**config.mk**
```make
export PLATFORM = ihp-sg13g2
export DESIGN_NAME = rvx_core_mdu_sequencer
export DESIGN_NICKNAME = d
export VERILOG_FILES = /design/src/rtl/rvx_core_mdu_sequencer_pkg.sv /design/src/rtl/rvx_core_mdu_shift_add.sv /design/src/rtl/rvx_core_mdu_sequencer.sv
export SDC_FILE = /design/constraint.sdc
export NUM_CORES = 1
export LEC_CHECK = 0
export ABC_AREA = 1
export BUFFER_PORTS_ARGS = -buffer_cell sg13g2_buf_2
export CELL_PAD_IN_SITES_DETAIL_PLACEMENT = 2
export CELL_PAD_IN_SITES_GLOBAL_PLACEMENT = 2
export CORE_ASPECT_RATIO = 0.6
export CORE_MARGIN = 35
export CORE_UTILIZATION = 40
export CTS_CLUSTER_SIZE = 7
export DETAILED_ROUTE_END_ITERATION = 10
export MAX_ROUTING_LAYER = Metal4
export PLACE_DENSITY = 0.85
export SYNTH_ARGS = -nofsm -noshare
export SYNTH_HDL_FRONTEND = slang
export SYNTH_SLANG_ARGS = --single-unit
```
**constraint.sdc**
```tcl
create_clock -name clock -period 4.03 [get_ports clock]
set_input_delay 0 -clock clock [delete_from_list [all_inputs] [get_ports clock]]
set_output_delay 0 -clock clock [all_outputs]
set_load 0.01 [all_outputs]
```
**src/rtl/rvx_core_mdu_sequencer_pkg.sv**
```systemverilog
// Shared encodings and helpers for the Zmmul multiply sequencer and its shift-add datapath.
package rvx_core_mdu_sequencer_pkg;

  localparam logic [1:0] RVX_MDU_OP_MUL    = 2'b00;
  localparam logic [1:0] RVX_MDU_OP_MULH   = 2'b01;
  localparam logic [1:0] RVX_MDU_OP_MULHSU = 2'b10;
  localparam logic [1:0] RVX_MDU_OP_MULHU  = 2'b11;

  localparam logic [1:0] RVX_MDU_STATE_IDLE = 2'b00;
  localparam logic [1:0] RVX_MDU_STATE_RUN  = 2'b01;
  localparam logic [1:0] RVX_MDU_STATE_DONE = 2'b10;

  typedef enum logic [1:0] {
    ST_IDLE = RVX_MDU_STATE_IDLE,
    ST_RUN  = RVX_MDU_STATE_RUN,
    ST_DONE = RVX_MDU_STATE_DONE
  } mdu_state_e;

  // 0x80000000 stays 0x80000000, which read as unsigned is the required 2^31.
  function automatic logic [31:0] mdu_abs(input logic [31:0] v, input logic is_signed);
    return (is_signed && v[31]) ? (~v + 32'd1) : v;
  endfunction

endpackage

```
**src/rtl/rvx_core_mdu_shift_add.sv**
```systemverilog
// Unsigned shift-add multiplier datapath: consumes BITS_PER_CYCLE multiplier bits per step.
module rvx_core_mdu_shift_add #(
  parameter int BITS_PER_CYCLE = 1
) (
  input  logic        clock,
  input  logic        reset_n,
  input  logic        load_i,
  input  logic        step_i,
  input  logic [31:0] multiplicand_i,
  input  logic [31:0] multiplier_i,
  output logic [63:0] acc_o
);

  localparam int BPC = BITS_PER_CYCLE;

  logic [31:0]      mcand_q, mcand_d;
  logic [31:0]      mplier_q, mplier_d;
  logic [63:0]      acc_q, acc_d;
  logic [BPC-1:0]   digit;
  logic [31+BPC:0]  partial;
  logic [63+BPC:0]  sum;

  // Partial product lands on the upper half; the whole sum then shifts right,
  // so after all steps the accumulator holds the full 64-bit product.
  assign digit   = mplier_q[BPC-1:0];
  assign partial = {{BPC{1'b0}}, mcand_q} * {{32{1'b0}}, digit};
  assign sum     = {{BPC{1'b0}}, acc_q} + {partial, 32'b0};

  always_comb begin
    mcand_d  = mcand_q;
    mplier_d = mplier_q;
    acc_d    = acc_q;
    if (load_i) begin
      mcand_d  = multiplicand_i;
      mplier_d = multiplier_i;
      acc_d    = 64'b0;
    end else if (step_i) begin
      mplier_d = {{BPC{1'b0}}, mplier_q[31:BPC]};
      acc_d    = sum[63+BPC:BPC];
    end
  end

  always_ff @(posedge clock or negedge reset_n) begin
    if (!reset_n) begin
      mcand_q  <= 32'b0;
      mplier_q <= 32'b0;
      acc_q    <= 64'b0;
    end else begin
      mcand_q  <= mcand_d;
      mplier_q <= mplier_d;
      acc_q    <= acc_d;
    end
  end

  assign acc_o = acc_q;

endmodule

```
**src/rtl/rvx_core_mdu_sequencer.sv**
```systemverilog
// Iterative MUL/MULH/MULHSU/MULHU controller: freezes the pipeline, runs the shift-add
// datapath for 32/BITS_PER_CYCLE cycles and returns the selected product half for one cycle.
module rvx_core_mdu_sequencer
  import rvx_core_mdu_sequencer_pkg::*;
#(
  parameter int BITS_PER_CYCLE = 1
) (
  input  logic        clock,
  input  logic        reset_n,
  input  logic        start_s2,
  input  logic [1:0]  operation_s2,
  input  logic [31:0] rs1_data_s2,
  input  logic [31:0] rs2_data_s2,
  input  logic        flush,
  output logic        stall_request,
  output logic        result_valid,
  output logic [31:0] result
);

  localparam int ITERATIONS = 32 / BITS_PER_CYCLE;
  localparam int CNT_W      = $clog2(ITERATIONS) + 1;

  mdu_state_e       state_q, state_d;
  logic [CNT_W-1:0] cnt_q, cnt_d;
  logic [1:0]       op_q, op_d;
  logic             neg_q, neg_d;
  logic             accept, last_iter;
  logic             rs1_signed, rs2_signed;
  logic [63:0]      acc, product;

  assign accept     = (state_q == ST_IDLE) && start_s2 && !flush;
  assign last_iter  = (cnt_q == CNT_W'(ITERATIONS - 1));
  assign rs1_signed = (operation_s2 == RVX_MDU_OP_MULH) || (operation_s2 == RVX_MDU_OP_MULHSU);
  assign rs2_signed = (operation_s2 == RVX_MDU_OP_MULH);

  rvx_core_mdu_shift_add #(
    .BITS_PER_CYCLE(BITS_PER_CYCLE)
  ) u_shift_add (
    .clock          (clock),
    .reset_n        (reset_n),
    .load_i         (accept),
    .step_i         (state_q == ST_RUN),
    .multiplicand_i (mdu_abs(rs1_data_s2, rs1_signed)),
    .multiplier_i   (mdu_abs(rs2_data_s2, rs2_signed)),
    .acc_o          (acc)
  );

  always_ff @(posedge clock or negedge reset_n) begin
    if (!reset_n) begin
      state_q <= ST_IDLE;
      cnt_q   <= '0;
      op_q    <= 2'b0;
      neg_q   <= 1'b0;
    end else begin
      state_q <= state_d;
      cnt_q   <= cnt_d;
      op_q    <= op_d;
      neg_q   <= neg_d;
    end
  end

  always_comb begin
    state_d = state_q;
    if (flush) begin
      state_d = ST_IDLE;
    end else begin
      case (state_q)
        ST_IDLE: if (start_s2) state_d = ST_RUN;
        ST_RUN:  if (last_iter) state_d = ST_DONE;
        default: state_d = ST_IDLE;
      endcase
    end
  end

  always_comb begin
    cnt_d = cnt_q;
    op_d  = op_q;
    neg_d = neg_q;
    if (accept) begin
      cnt_d = '0;
      op_d  = operation_s2;
      neg_d = (rs1_signed & rs1_data_s2[31]) ^ (rs2_signed & rs2_data_s2[31]);
    end else if (state_q == ST_RUN) begin
      cnt_d = cnt_q + CNT_W'(1);
    end
  end

  // Reset gating keeps every output at zero while reset_n is held low.
  assign product = neg_q ? (~acc + 64'd1) : acc;

  always_comb begin
    stall_request = reset_n && (accept || (state_q == ST_RUN));
    result_valid  = reset_n && (state_q == ST_DONE) && !flush;
    result        = 32'b0;
    if (result_valid) begin
      result = (op_q == RVX_MDU_OP_MUL) ? product[31:0] : product[63:32];
    end
  end

endmodule

```
# After elaboration in Yosys (flattened, before gate mapping)
# Cells that the tools add are included.
# totals
reg_bits	139
in_bits	70
out_inout_bits	34
elab_cells	55
# op_classes
n_addsub	5
n_mul	1
n_eq_ne	7
n_mux	15
n_bitwise	6
reduce_logical	14
# op_table
cell	count
two-way mux 32 bit	6
two-way mux 64 bit	3
adder 64 x 65 -> 65 bit	1
adder 32 x 1 -> 32 bit, second input constant	2
adder 64 x 1 -> 64 bit, second input constant	1
NOT 32 bit	2
NOT 64 bit	1
multiplier 32 x 1 -> 33 bit	1
two-way mux 6 bit	2
logical AND 1 bit	7
adder 6 x 1 -> 6 bit, second input constant	1
equality test 6 x 5 -> 1 bit, second input constant	1
two-way mux 2 bit	3
inequality test 3 bit, second input constant	2
equality test 2 x 1 -> 1 bit, second input constant	2
equality test 2 bit, second input constant	2
logical NOT 2 bit	2
one-hot mux 2 bit (2 select lines)	1
bitwise AND 1 bit	2
logical OR 1 bit	2
AND reduction 2 bit	1
nonzero test 2 bit	1
logical NOT 1 bit	1
XOR 1 bit	1

# Depth between registers and ports, before layout
# Gate-level depths: netlist of run 1.
# logic_depth
depth_word	5
ltp_mapped	34
mapped_depth_nobuf	34

# Hierarchy
# From an unflattened synthesis of run 1, not the netlist that was laid out.
# unflattened
cells_unflattened	1441
area_unflattened_um2	18251.7
# modules_own_cells
mod	instances	cells_per_inst	area_per_inst_um2	seq_area_each_um2
rvx_core_mdu_shift_add	1	781	11832.4	6270.6
rvx_core_mdu_sequencer	1	660	6419.3	538.9

# Worst setup path before layout of run 1
# Ideal clock, no wire load.
# synth_path
path_type	register to output
startpoint	register u_shift_add.acc_q[0] (netlist: u_shift_add.acc_o[0])
endpoint	output port result[31]
arrival_time_ns	2.691
t_required_ns	4.030
setup_slack_ns	1.339
stages_incl_launch_ff	30
n_path_buf	0
cell_sequence	dfrbpq_1 -> inv_4 -> nand4_1 -> nor2_2 -> nand2_2 -> nor2_2 -> nand3_1 -> nor2_2 -> nand2_2 -> nor3_2 -> nand3_1 -> nor2_2 -> nand2_2 -> nor2_2 -> nand2_2 -> nor2_2 -> inv_2 -> nor2_2 -> nand3_1 -> nor2_2 -> inv_2 -> nor3_2 -> nand3_1 -> inv_2 -> nand2_2 -> nor2_2 -> nand4_1 -> nand3_1 -> nand3_1 -> a21oi_1
# synth_between
elab_chain_cells	5
# synth_rtl
item	line_no	source
start: declaration	rvx_core_mdu_shift_add.sv:18	logic [63:0] acc_q, acc_d;
start signal: assignment	rvx_core_mdu_shift_add.sv:47	acc_q <= 64'b0;
start signal: assignment	rvx_core_mdu_shift_add.sv:51	acc_q <= acc_d;
NOT 64 bit	rvx_core_mdu_sequencer.sv:89	assign product = neg_q ? (~acc + 64'd1) : acc;
adder 64 x 1 -> 64 bit	rvx_core_mdu_sequencer.sv:89	
two-way mux 64 bit	rvx_core_mdu_sequencer.sv:89	
two-way mux 32 bit	rvx_core_mdu_sequencer.sv:96	result = (op_q == RVX_MDU_OP_MUL) ? product[31:0] : product[63:32];
two-way mux 32 bit	rvx_core_mdu_sequencer.sv:95	if (result_valid) begin
end: declaration	rvx_core_mdu_sequencer.sv:17	output logic [31:0] result
# Every way passes these cells.

# Final worst setup path of run 1
# layout_path
startpoint	register u_shift_add.acc_q[2] (netlist: u_shift_add.acc_o[2])
endpoint	output port result[2]
# layout_between
elab_chain_cells	5
# layout_rtl
item	line_no
NOT 64 bit	rvx_core_mdu_sequencer.sv:89
adder 64 x 1 -> 64 bit	rvx_core_mdu_sequencer.sv:89
two-way mux 64 bit (*)	rvx_core_mdu_sequencer.sv:89
two-way mux 32 bit (*)	rvx_core_mdu_sequencer.sv:96
two-way mux 32 bit (*)	rvx_core_mdu_sequencer.sv:95
# Mark *: on every way between the ends. The rest lies on a longest branch, timed or not.

==> summary.md, run 1 <==
| Metric | Value |
|---|---|
| Status | complete, but fails checks |
| Failing checks | fanout limit, setup timing |
| Synth cell types | 30 |
| CP Launch Point | u_shift_add.acc_o[2] |
| Placed cell areas | 19230 µm² |
| Final core occ | 0.5361 |
| Post-synthesis simple-gate area fraction | 0.3140 |
| Final period util | 1.142 |
| Worst skew pair latency | 0.39 ns |
| Crit path max fanout | 3 |
| Row count | 42 |
| Part of the power in registers | 0.391 |
| Xor and xnor area share after synthesis | 0.04997 |
| Worst rel slew slack | 0.7801 |
| Largest family of logic cells by synthesized area | simple AND/OR/NAND/NOR gates |
| Peak supply drop | 4.968 mV |
| Worst r2r src | u_shift_add.mplier_q[0] |
| DRT Pass-1 Iters | 5 |
| # diodes | 0 |
| R2R depth | 33 |
| Die Ht | 234.4 µm |
| Worst path required time | 4.03 ns |
| Vias in the first global route | 12650 |
| Register area share after synthesis | 0.3781 |
| Clock share of power | 0.268 |
| CTS H-tree lvls | 5 |
| Syn_area_per_cell | 12.38 µm² |
| Worst-case register-to-register setup slack | 0 ns |
| Num Clock Sinks | 139 |
| RSZ-0062 raised after global routing | true |
| DP HPWL | 41390 µm |
| Power Dens Cells | 296.1 nW/µm² |
| Die area | 80610 µm² |
| Total congestion overflow | 0 |
| Hold slack | 0.1957 ns |
| Fillers | 2843 |
| Slew @ Worst Pin | 0.5514 ns |
| Number of buffers created by CTS | 49 |
| Clock buffer depth | 3 |
| Final hold vios | 0 |
| Setup CP Type | reg2out |
| Share of cells above drive strength 1 | 0.1277 |
| Max incr delay on CP | 0.23 ns |
| Maxcap violations | 0 |
| Worst EP arrival | 4.60 ns |
| Largest cells by area after synthesis | dfrbpq_1 (38%), nand2_1 (9.5%), o21ai_1 (8.4%) |
| Mapped Cells | 1455 |
| Overall Power | 6.896 mW |
| Worst Setup Slack, final | -0.5738 ns |
| Crit. End Element | primary output |
| Crit start category | flip-flop |
| 1st-iter DRT viols | 998 |
| Largest net degree at the start of global routing | 17 |
| Int Pwr | 4.310 mW |
| Worst reg2reg path endpoint | u_shift_add.acc_o[63] |
| DR WL/cell | 43.85 µm |
| Mapped Nets | 1525 |
| Synth Register Bits | 139 |
| F_max | 0.2172 GHz |
| Gr usage total | 0.1447 |
| Worst-path clk slew | 0.03 ns |
| Final Instance Area | 23290 µm² |
| RePlAce Congestion | 0.6172 |
| Psw | 2.585 mW |
| Post-synth top area share | 0.3781 |
| Combinational group share of total power | 0.342 |
| IO Count | 104 |
| Compound-Gate Fraction of Synth Area | 0.1773 |
| Final setup TNS | -8.645 ns |
| Via Count | 13640 |
| Final ANT Viol Nets | 0 |
| Fin cells | 1848 |
| TAP cells | 0 |
| Drt total wl | 81040 µm |
| Vias per cell | 7.383 |
| CTS root buf | buf_8 |
| Most frequent CP cell | buf_1 |
| PortBufs | 103 |
| YS warnings | 1 |
| Final slew viol count | 0 |
| Syn-to-layout area delta | 29.28% |
| First-pass GRT wire length | 98920 µm |
| Area leader, netlist | dfrbpq_1 |
| CTS tree | built |
| Mux cell area share after synthesis | 0.001007 |
| DP Cell Count | 1597 |
| Nets | 1909 |
| Pre-CTS setup slack | 0.2412 ns |
| Initial Utilization | 0.4147 |
| Die Width | 344.0 µm |
| Max-fanout violation count | 1 |
| Switching share of power | 0.3748 |
| Initial antenna violation count | 0 |
| Crit path time final | 4.604 ns |
| Hold Crit Class | in2async |
| DRC | 0 |
| Core ar. | 43440 µm² |
| Leak pwr | 1379 nW |
| Clk_skew | 0.01680 ns |
| Worst path slowest cell | dfrbpq_2 |
| Setup violators final | 29 |
| Mapped cell area | 18010 µm² |
==> state kept, by name (all words and copies together) (netlist names) <==
name                  cells
state_q                   2
cnt_q                     6
u_shift_add.mplier_q     32
u_shift_add.acc_o        64
neg_q                     1
op_q                      2
u_shift_add.mcand_q      32
==> worst max-delay path by stage <==
stage | end | slack [ns] | cells past startpoint
after floorplan | result[31] | 1.34 | 29
after global placement | result[30] | 0.53 | 30
after detailed placement | result[29] | 0.24 | 30
after CTS | result[29] | 0.001 | 32
after global routing | result[2] | -0.84 | 49
final | result[2] | -0.57 | 49
==> logic make-up (layout without fill, tap and decap cells) <==
| logic type | Yosys count | after routing |
|---|---|---|
| AND/OR/NAND/NOR | 675 | 675 |
| multiplexers | 1 | 1 |
| XOR/XNOR | 62 | 62 |
| buffers and inverters | 233 | 626 |
| AO/OA/AOI/OAI | 345 | 345 |
| flip-flops | 139 | 139 |
==> cells in the final DEF, fill, tap and decap left out <==
cell type / Yosys / routed
a22oi_1: 6 / 6
mux2_1: 1 / 1
o21ai_1: 166 / 166
a21o_1: 7 / 7
buf_4: 0 / 1
nor2_2: 10 / 16
buf_8: 0 / 36
xnor2_1: 44 / 44
nand2_1: 236 / 229
a21oi_1: 161 / 152
nand3b_1: 29 / 29
inv_1: 147 / 157
dfrbpq_2: 0 / 4
a221oi_1: 3 / 3
dlygate4sd3_1: 0 / 93
nor3_2: 6 / 14
nand4_1: 7 / 7
nor2_1: 144 / 138
nor4_1: 8 / 7
nor4_2: 0 / 1
buf_2: 2 / 115
a21oi_2: 2 / 11
xor2_1: 18 / 18
buf_1: 75 / 198
nor3_1: 48 / 40
nand2_2: 5 / 12
nor2b_1: 8 / 8
and2_1: 5 / 5
nand3_1: 138 / 138
buf_16: 0 / 16
or2_1: 2 / 2
dfrbpq_1: 139 / 135
and3_1: 5 / 5
nand2b_1: 24 / 24
inv_2: 7 / 4
inv_4: 2 / 6
==> synth_stat cells <==
cell type and count:
a21o_1 7, a21oi_1 161, a21oi_2 2, a221oi_1 3, a22oi_1 6, and2_1 5, and3_1 5, buf_1 75
buf_2 2, dfrbpq_1 139, inv_1 147, inv_2 7, inv_4 2, mux2_1 1, nand2_1 236, nand2_2 5
nand2b_1 24, nand3_1 138, nand3b_1 29, nand4_1 7, nor2_1 144, nor2_2 10, nor2b_1 8, nor3_1 48
nor3_2 6, nor4_1 8, o21ai_1 166, or2_1 2, xnor2_1 44, xor2_1 18
==> power by group through the flow <==
stage               clock [mW]  combinational (mW)  sequential, mW
floorplan                    0                1.30            2.52
global placement             0                1.70            2.62
detailed placement           0                1.79            2.64
CTS                       1.73                1.92            2.63
global route              1.90                2.51            2.71
finish                    1.84                2.36            2.69
==> worst max-delay path, delay by kind of cell (launching register included) <==
family | cells | cell delay [ns]
buffers and inverters | 46 | 3.73
AOI/OAI and AO/OA | 3 | 0.24
DFF | 1 | 0.23
==> cell type report <==
type | instances | area (µm²) | area share
Timing Repair Buffer | 410 | 4084 | 0.1754
Sequential cell | 139 | 6817 | 0.2927
Clock buffer | 49 | 1504 | 0.06459
Clock inverter | 11 | 59.88 | 0.002571
Inverter | 156 | 889.1 | 0.03818
Multi-Input combinational cell | 1083 | 9932 | 0.4265
==> metal layers <==
metal	up-vias	share of wire	wire length, µm	global-route usage
Metal1	5730	-	-	-
Metal5	-	0	0	-
Metal4	0	0.10	8303	0.006055
Metal2	6977	0.52	42310	0.2798
Metal3	936	0.38	30430	0.1474
==> timing repair <==
item | in CTS | in global routing
hold buffers | 93 | 0
setup buffers | 7 | 91
endpoints found under the hold margin | 70 | 0
resized for setup | 0 | 51
pin swaps | 6 | 23
endpoints found under the setup margin | 21 | 38
No activity file was read; power rests on OpenSTA's default activity.
==> run 2, diff against run 1 <==
- REMOVE_ABC_BUFFERS: unset -> 1
==> summary.md, run 2 (synthesis results as in run 1) <==
| Metric | Value |
|---|---|
| Power Dens Cells | 294.5 nW/µm² |
| Worst reg2reg path endpoint | u_shift_add.acc_o[63] |
| Worst-case register-to-register setup slack | 0.04 ns |
| Status | complete, but fails checks |
| Vias per cell | 7.264 |
| Most common cell after layout, fill and taps aside | buf_1 |
| F_max | 0.2225 GHz |
| Die Ht | 234.4 µm |
| First-pass GRT wire length | 98870 µm |
| IO Count | 104 |
| Worst Setup Slack, final | -0.4645 ns |
| Clock buffer depth | 3 |
| Worst rel slew slack | 0.8244 |
| DRT Pass-1 Iters | 5 |
| Die Width | 344.0 µm |
| Peak supply drop | 9.990 mV |
| DP HPWL | 40790 µm |
| Nets | 1958 |
| Final period util | 1.115 |
| Initial Utilization | 0.4147 |
| Crit. End Element | primary output |
| Leak pwr | 1355 nW |
| RePlAce Congestion | 0.6158 |
| Final slew viol count | 0 |
| Worst EP arrival | 4.49 ns |
| Vias in the first global route | 12530 |
| TAP cells | 0 |
| Number of buffers created by CTS | 49 |
| Gr usage total | 0.1438 |
| CTS H-tree lvls | 5 |
| Failing checks | fanout limit, setup timing |
| Final setup TNS | -7.958 ns |
| Drt total wl | 81720 µm |
| Crit start category | flip-flop |
| Largest register FFs | 64 |
| Placed cell areas | 19240 µm² |
| Total congestion overflow | 0 |
| Overall Power | 6.956 mW |
| Via Count | 13790 |
| Crit path time final | 4.494 ns |
| Final hold vios | 0 |
| Die area | 80610 µm² |
| Slew @ Worst Pin | 0.4403 ns |
| Worst path slowest cell | nand3_1 |
| Crit path max fanout | 6 |
| Share of cells above drive strength 1 | 0.1186 |
| RSZ-0062 raised after global routing | true |
| Maxcap violations | 0 |
| Final core occ | 0.5438 |
| Initial antenna violation count | 2 |
| Setup CP Type | reg2out |
| Num Clock Sinks | 139 |
| Hold Crit Class | in2async |
| Commonest non-fill, non-tap cells in the layout | buf_1 (249), nand2_1 (229), o21ai_1 (166) |
| Worst path required time | 4.03 ns |
| 1st-iter DRT viols | 1182 |
| Most frequent CP cell | nor2_2 |
| Core ar. | 43440 µm² |
| R2R depth | 35 |
| Final ANT Viol Nets | 0 |
| Pre-CTS setup slack | 0.3212 ns |
| Clk_skew | 0.01512 ns |
| Max incr delay on CP | 0.24 ns |
| Setup violators final | 28 |
| DRC | 0 |
| Largest net degree at the start of global routing | 17 |
| CTS root buf | buf_8 |
| Worst-path clk slew | 0.03 ns |
| Worst skew pair latency | 0.40 ns |
| Max-fanout violation count | 1 |
| Final Instance Area | 23620 µm² |
| Syn-to-layout area delta | 31.14% |
| DR WL/cell | 43.06 µm |
| Worst r2r src | u_shift_add.mplier_q[0] |
| Row count | 42 |
| CTS tree | built |
| PortBufs | 103 |
==> run 2: cell count changes in the layout (fill, tap and decap cells not counted), sizes merged <==
cell / before / now
buf: 366 / 410
dlygate4sd3: 93 / 98
antennanp: 0 / 1
==> run 2: metal layers <==
| layer | global-route usage | vias up | routed length (µm) |
|---|---|---|---|
| Metal2 | 0.2731 | 7052 | 42430 |
| Metal1 | - | 5807 | - |
| Metal5 | - | - | 0 |
| Metal3 | 0.1505 | 929 | 31450 |
| Metal4 | 0.006212 | 0 | 7839 |
==> run 2: worst max-delay path: cells and delay by family, from the launching register on <==
kind,cells,cell delay (ns)
AOI/OAI and AO/OA,1,0.10
buffers and inverters,8,0.74
DFF,1,0.20
and+or+nand+nor,24,3.09
==> run 2: where the power goes <==
group	total [mW]	switching (mW)	internal, mW
logic	2.41	1.66	0.753
clock network	1.85	0.657	1.19
registers	2.70	0.299	2.40
==> run 2: layout make-up <==
| class | count | area (µm²) |
|---|---|---|
| Inverter | 156 | 881.8 |
| Timing Repair Buffer | 459 | 4453 |
| Clock inverter | 11 | 59.88 |
| Fill cell | 2862 | 19820 |
| Antenna cell | 1 | 5.443 |
| Clock buffer | 49 | 1504 |
| Multi-Input combinational cell | 1083 | 9898 |
| Sequential cell | 139 | 6819 |
==> run 2: stage by stage <==
stage | hold slack [ns] | std cells
final | 0.1014 | 1898
after global routing | 0.06122 | 1898
after CTS | 0.06541 | 1764
after detailed placement | 0.1924 | 1599
after global placement | 0.1887 | 1599
after floorplan | 0.06182 | 1378
==> run 2: worst max path at each step <==
stage	from	to	slack (ns)	depth (start not counted)
3_3_place_gp	u_shift_add.acc_o[0]	result[30]	0.70	30
3_5_place_dp	u_shift_add.acc_o[0]	result[27]	0.32	30
4_1_cts	u_shift_add.acc_o[0]	result[30]	0.01	30
2_1_floorplan	state_q[1]	u_shift_add.acc_o[0]	-0.52	6
5_1_grt	u_shift_add.acc_o[0]	result[27]	-0.81	33
6_report	u_shift_add.acc_o[0]	result[27]	-0.46	33
==> run 2: timing repair <==
item / CTS / global route
gates resized for setup: 0 / 38
setup buffers: 7 / 159
hold buffers: 98 / 0
hold endpoints to repair: 69 / 0
pin swaps: 4 / 32
endpoints found under the setup margin: 15 / 38
==> run 3, diff against run 2 <==
- clock period: 4.03 -> 5.4 ns (I/O delays scaled with it)
==> summary.md, run 3 (synthesis results as in run 1) <==
| Metric | Value |
|---|---|
| 1st-iter DRT viols | 706 |
| DP HPWL | 40760 µm |
| Crit path max-delay family | simple AND/OR/NAND/NOR gates |
| Placed cell areas | 19230 µm² |
| Commonest non-fill, non-tap cells in the layout | nand2_1 (236), o21ai_1 (166), a21oi_1 (161) |
| F_max | 0.2334 GHz |
| Part of the power in registers | 0.410 |
| Final Instance Area | 22340 µm² |
| Max-fanout violation count | 1 |
| Initial Utilization | 0.4147 |
| Core ar. | 43440 µm² |
| Row count | 42 |
| Crit path time final | 4.284 ns |
| Final core occ | 0.5143 |
| Peak supply drop | 7.886 mV |
| Vias in the first global route | 12470 |
| Final period util | 0.7934 |
| Most frequent CP cell | nor2_2 |
| Most common cell after layout, fill and taps aside | nand2_1 |
| Worst EP arrival | 4.28 ns |
| Worst-path clk slew | 0.03 ns |
| DRC | 0 |
| Maxcap violations | 0 |
| Worst rel slew slack | 0.6619 |
| Crit path max fanout | 6 |
| Number of buffers created by CTS | 49 |
| Total congestion overflow | 0 |
| PortBufs | 103 |
| Vias per cell | 6.746 |
| TAP cells | 0 |
| Worst skew pair latency | 0.38 ns |
| CTS tree | built |
| Clock share of power | 0.275 |
| Largest net degree at the start of global routing | 17 |
| Gr usage total | 0.1424 |
| Switching share of power | 0.3448 |
| Setup violators final | 0 |
| Fin cells | 1752 |
| Max incr delay on CP | 0.28 ns |
| Worst path slowest cell | nor3_2 |
| Final setup TNS | 0 ns |
| # diodes | 0 |
| Die Ht | 234.4 µm |
| Final slew viol count | 0 |
| Failing checks | fanout limit |
| Crit path buf inv count | 5 |
| Post-CTS Resized | 0 |
| IO Count | 104 |
| Status | complete, but fails checks |
| Metal4 wire len | 2332 µm |
| Nets | 1813 |
| Clk_skew | 0.01316 ns |
| First-pass GRT wire length | 97080 µm |
| RePlAce Congestion | 0.6187 |
| Hold slack | 0.1124 ns |
| Clock buffer depth | 3 |
| Share of cells above drive strength 1 | 0.1050 |
| CTS root buf | buf_8 |
| DRT Pass-1 Iters | 5 |
| Die Width | 344.0 µm |
| Worst path required time | 5.40 ns |
| Crit start category | flip-flop |
| Setup CP Type | reg2out |
| DP Cell Count | 1597 |
| Largest register FFs | 64 |
| Leak pwr | 1419 nW |
| RSZ-0062 raised after global routing | false |
| Die area | 80610 µm² |
| Combinational group share of total power | 0.315 |
| Final hold vios | 0 |
| Crit. End Element | primary output |
| Power Dens Cells | 217.1 nW/µm² |
| Initial antenna violation count | 0 |
| DR WL/cell | 36.89 µm |
| Wire length on Metal2 | 36560 µm |
| Psw | 1.672 mW |
| Final ANT Viol Nets | 0 |
| Num Clock Sinks | 139 |
| Via Count | 11820 |
| Int Pwr | 3.176 mW |
| CTS H-tree lvls | 5 |
| Syn-to-layout area delta | 24.04% |
| Hold Crit Class | in2reg |
| Drt total wl | 64640 µm |
| Slew @ Worst Pin | 0.8477 ns |
| Metal3 wire length | 25750 µm |
[run 3: cell count changes in the layout (fill, tap and decap cells not counted), sizes merged]
cell         change
antennanp        -1
buf            -142
dlygate4sd3      -3
[run 3: path summary, 6_finish.rpt]
check,endpoint,slack (ns),depth (start not counted),from
max,result[27],1.12,30,u_shift_add.acc_o[0]
min,neg_q,0.11,4,start_s2
max reg2reg,u_shift_add.acc_o[62],1.61,34,u_shift_add.mplier_q[0]
min reg2reg,u_shift_add.acc_o[48],0.30,2,u_shift_add.acc_o[48]
max in group asynchronous,u_shift_add.mplier_q[3],3.38,9,reset_n
min in group asynchronous,state_q[1],0.22,2,reset_n
[run 3: power groups by stage]
stage,Sequential (mW),Clock (mW),Combinational [mW]
5_1_grt,2.01,1.38,1.66
3_5_place_dp,1.97,0,1.32
4_1_cts,1.96,1.29,1.40
3_3_place_gp,1.96,0,1.26
6_report,1.99,1.33,1.53
2_1_floorplan,1.92,0,0.892
[run 3: final cells by class]
| class | count | area [µm²] |
|---|---|---|
| Fill cell | 2890 | 21100 |
| Multi-Input combinational cell | 1083 | 9767 |
| Sequential cell | 139 | 6809 |
| Timing Repair Buffer | 314 | 3328 |
| Clock buffer | 49 | 1504 |
| Inverter | 156 | 872.7 |
| Clock inverter | 11 | 59.88 |
[run 3: tightest hold or removal path: cells and delay by family]
family | cells | cell delay, ns
simple gates | 1 | 0.20
buf+inv | 2 | 0.16
compound gates | 1 | 0.08
[run 3: through the flow]
stage | worst slack [ns] | power, mW
after floorplan | 0.8500 | 2.817
after global placement | 2.062 | 3.212
after detailed placement | 1.748 | 3.289
after CTS | 1.309 | 4.650
after global routing | 0.7660 | 5.055
final | 1.116 | 4.850
[run 3: layer usage]
| metal | part of all wire | global-route usage |
|---|---|---|
| Metal5 | 0 | - |
| Metal4 | 0.036 | 0.002558 |
| Metal3 | 0.40 | 0.1471 |
| Metal2 | 0.57 | 0.2763 |
[run 3: repair_timing]
action,CTS,global route
setup buffers,0,0
hold buffers,95,0
endpoints found under the hold margin,73,0
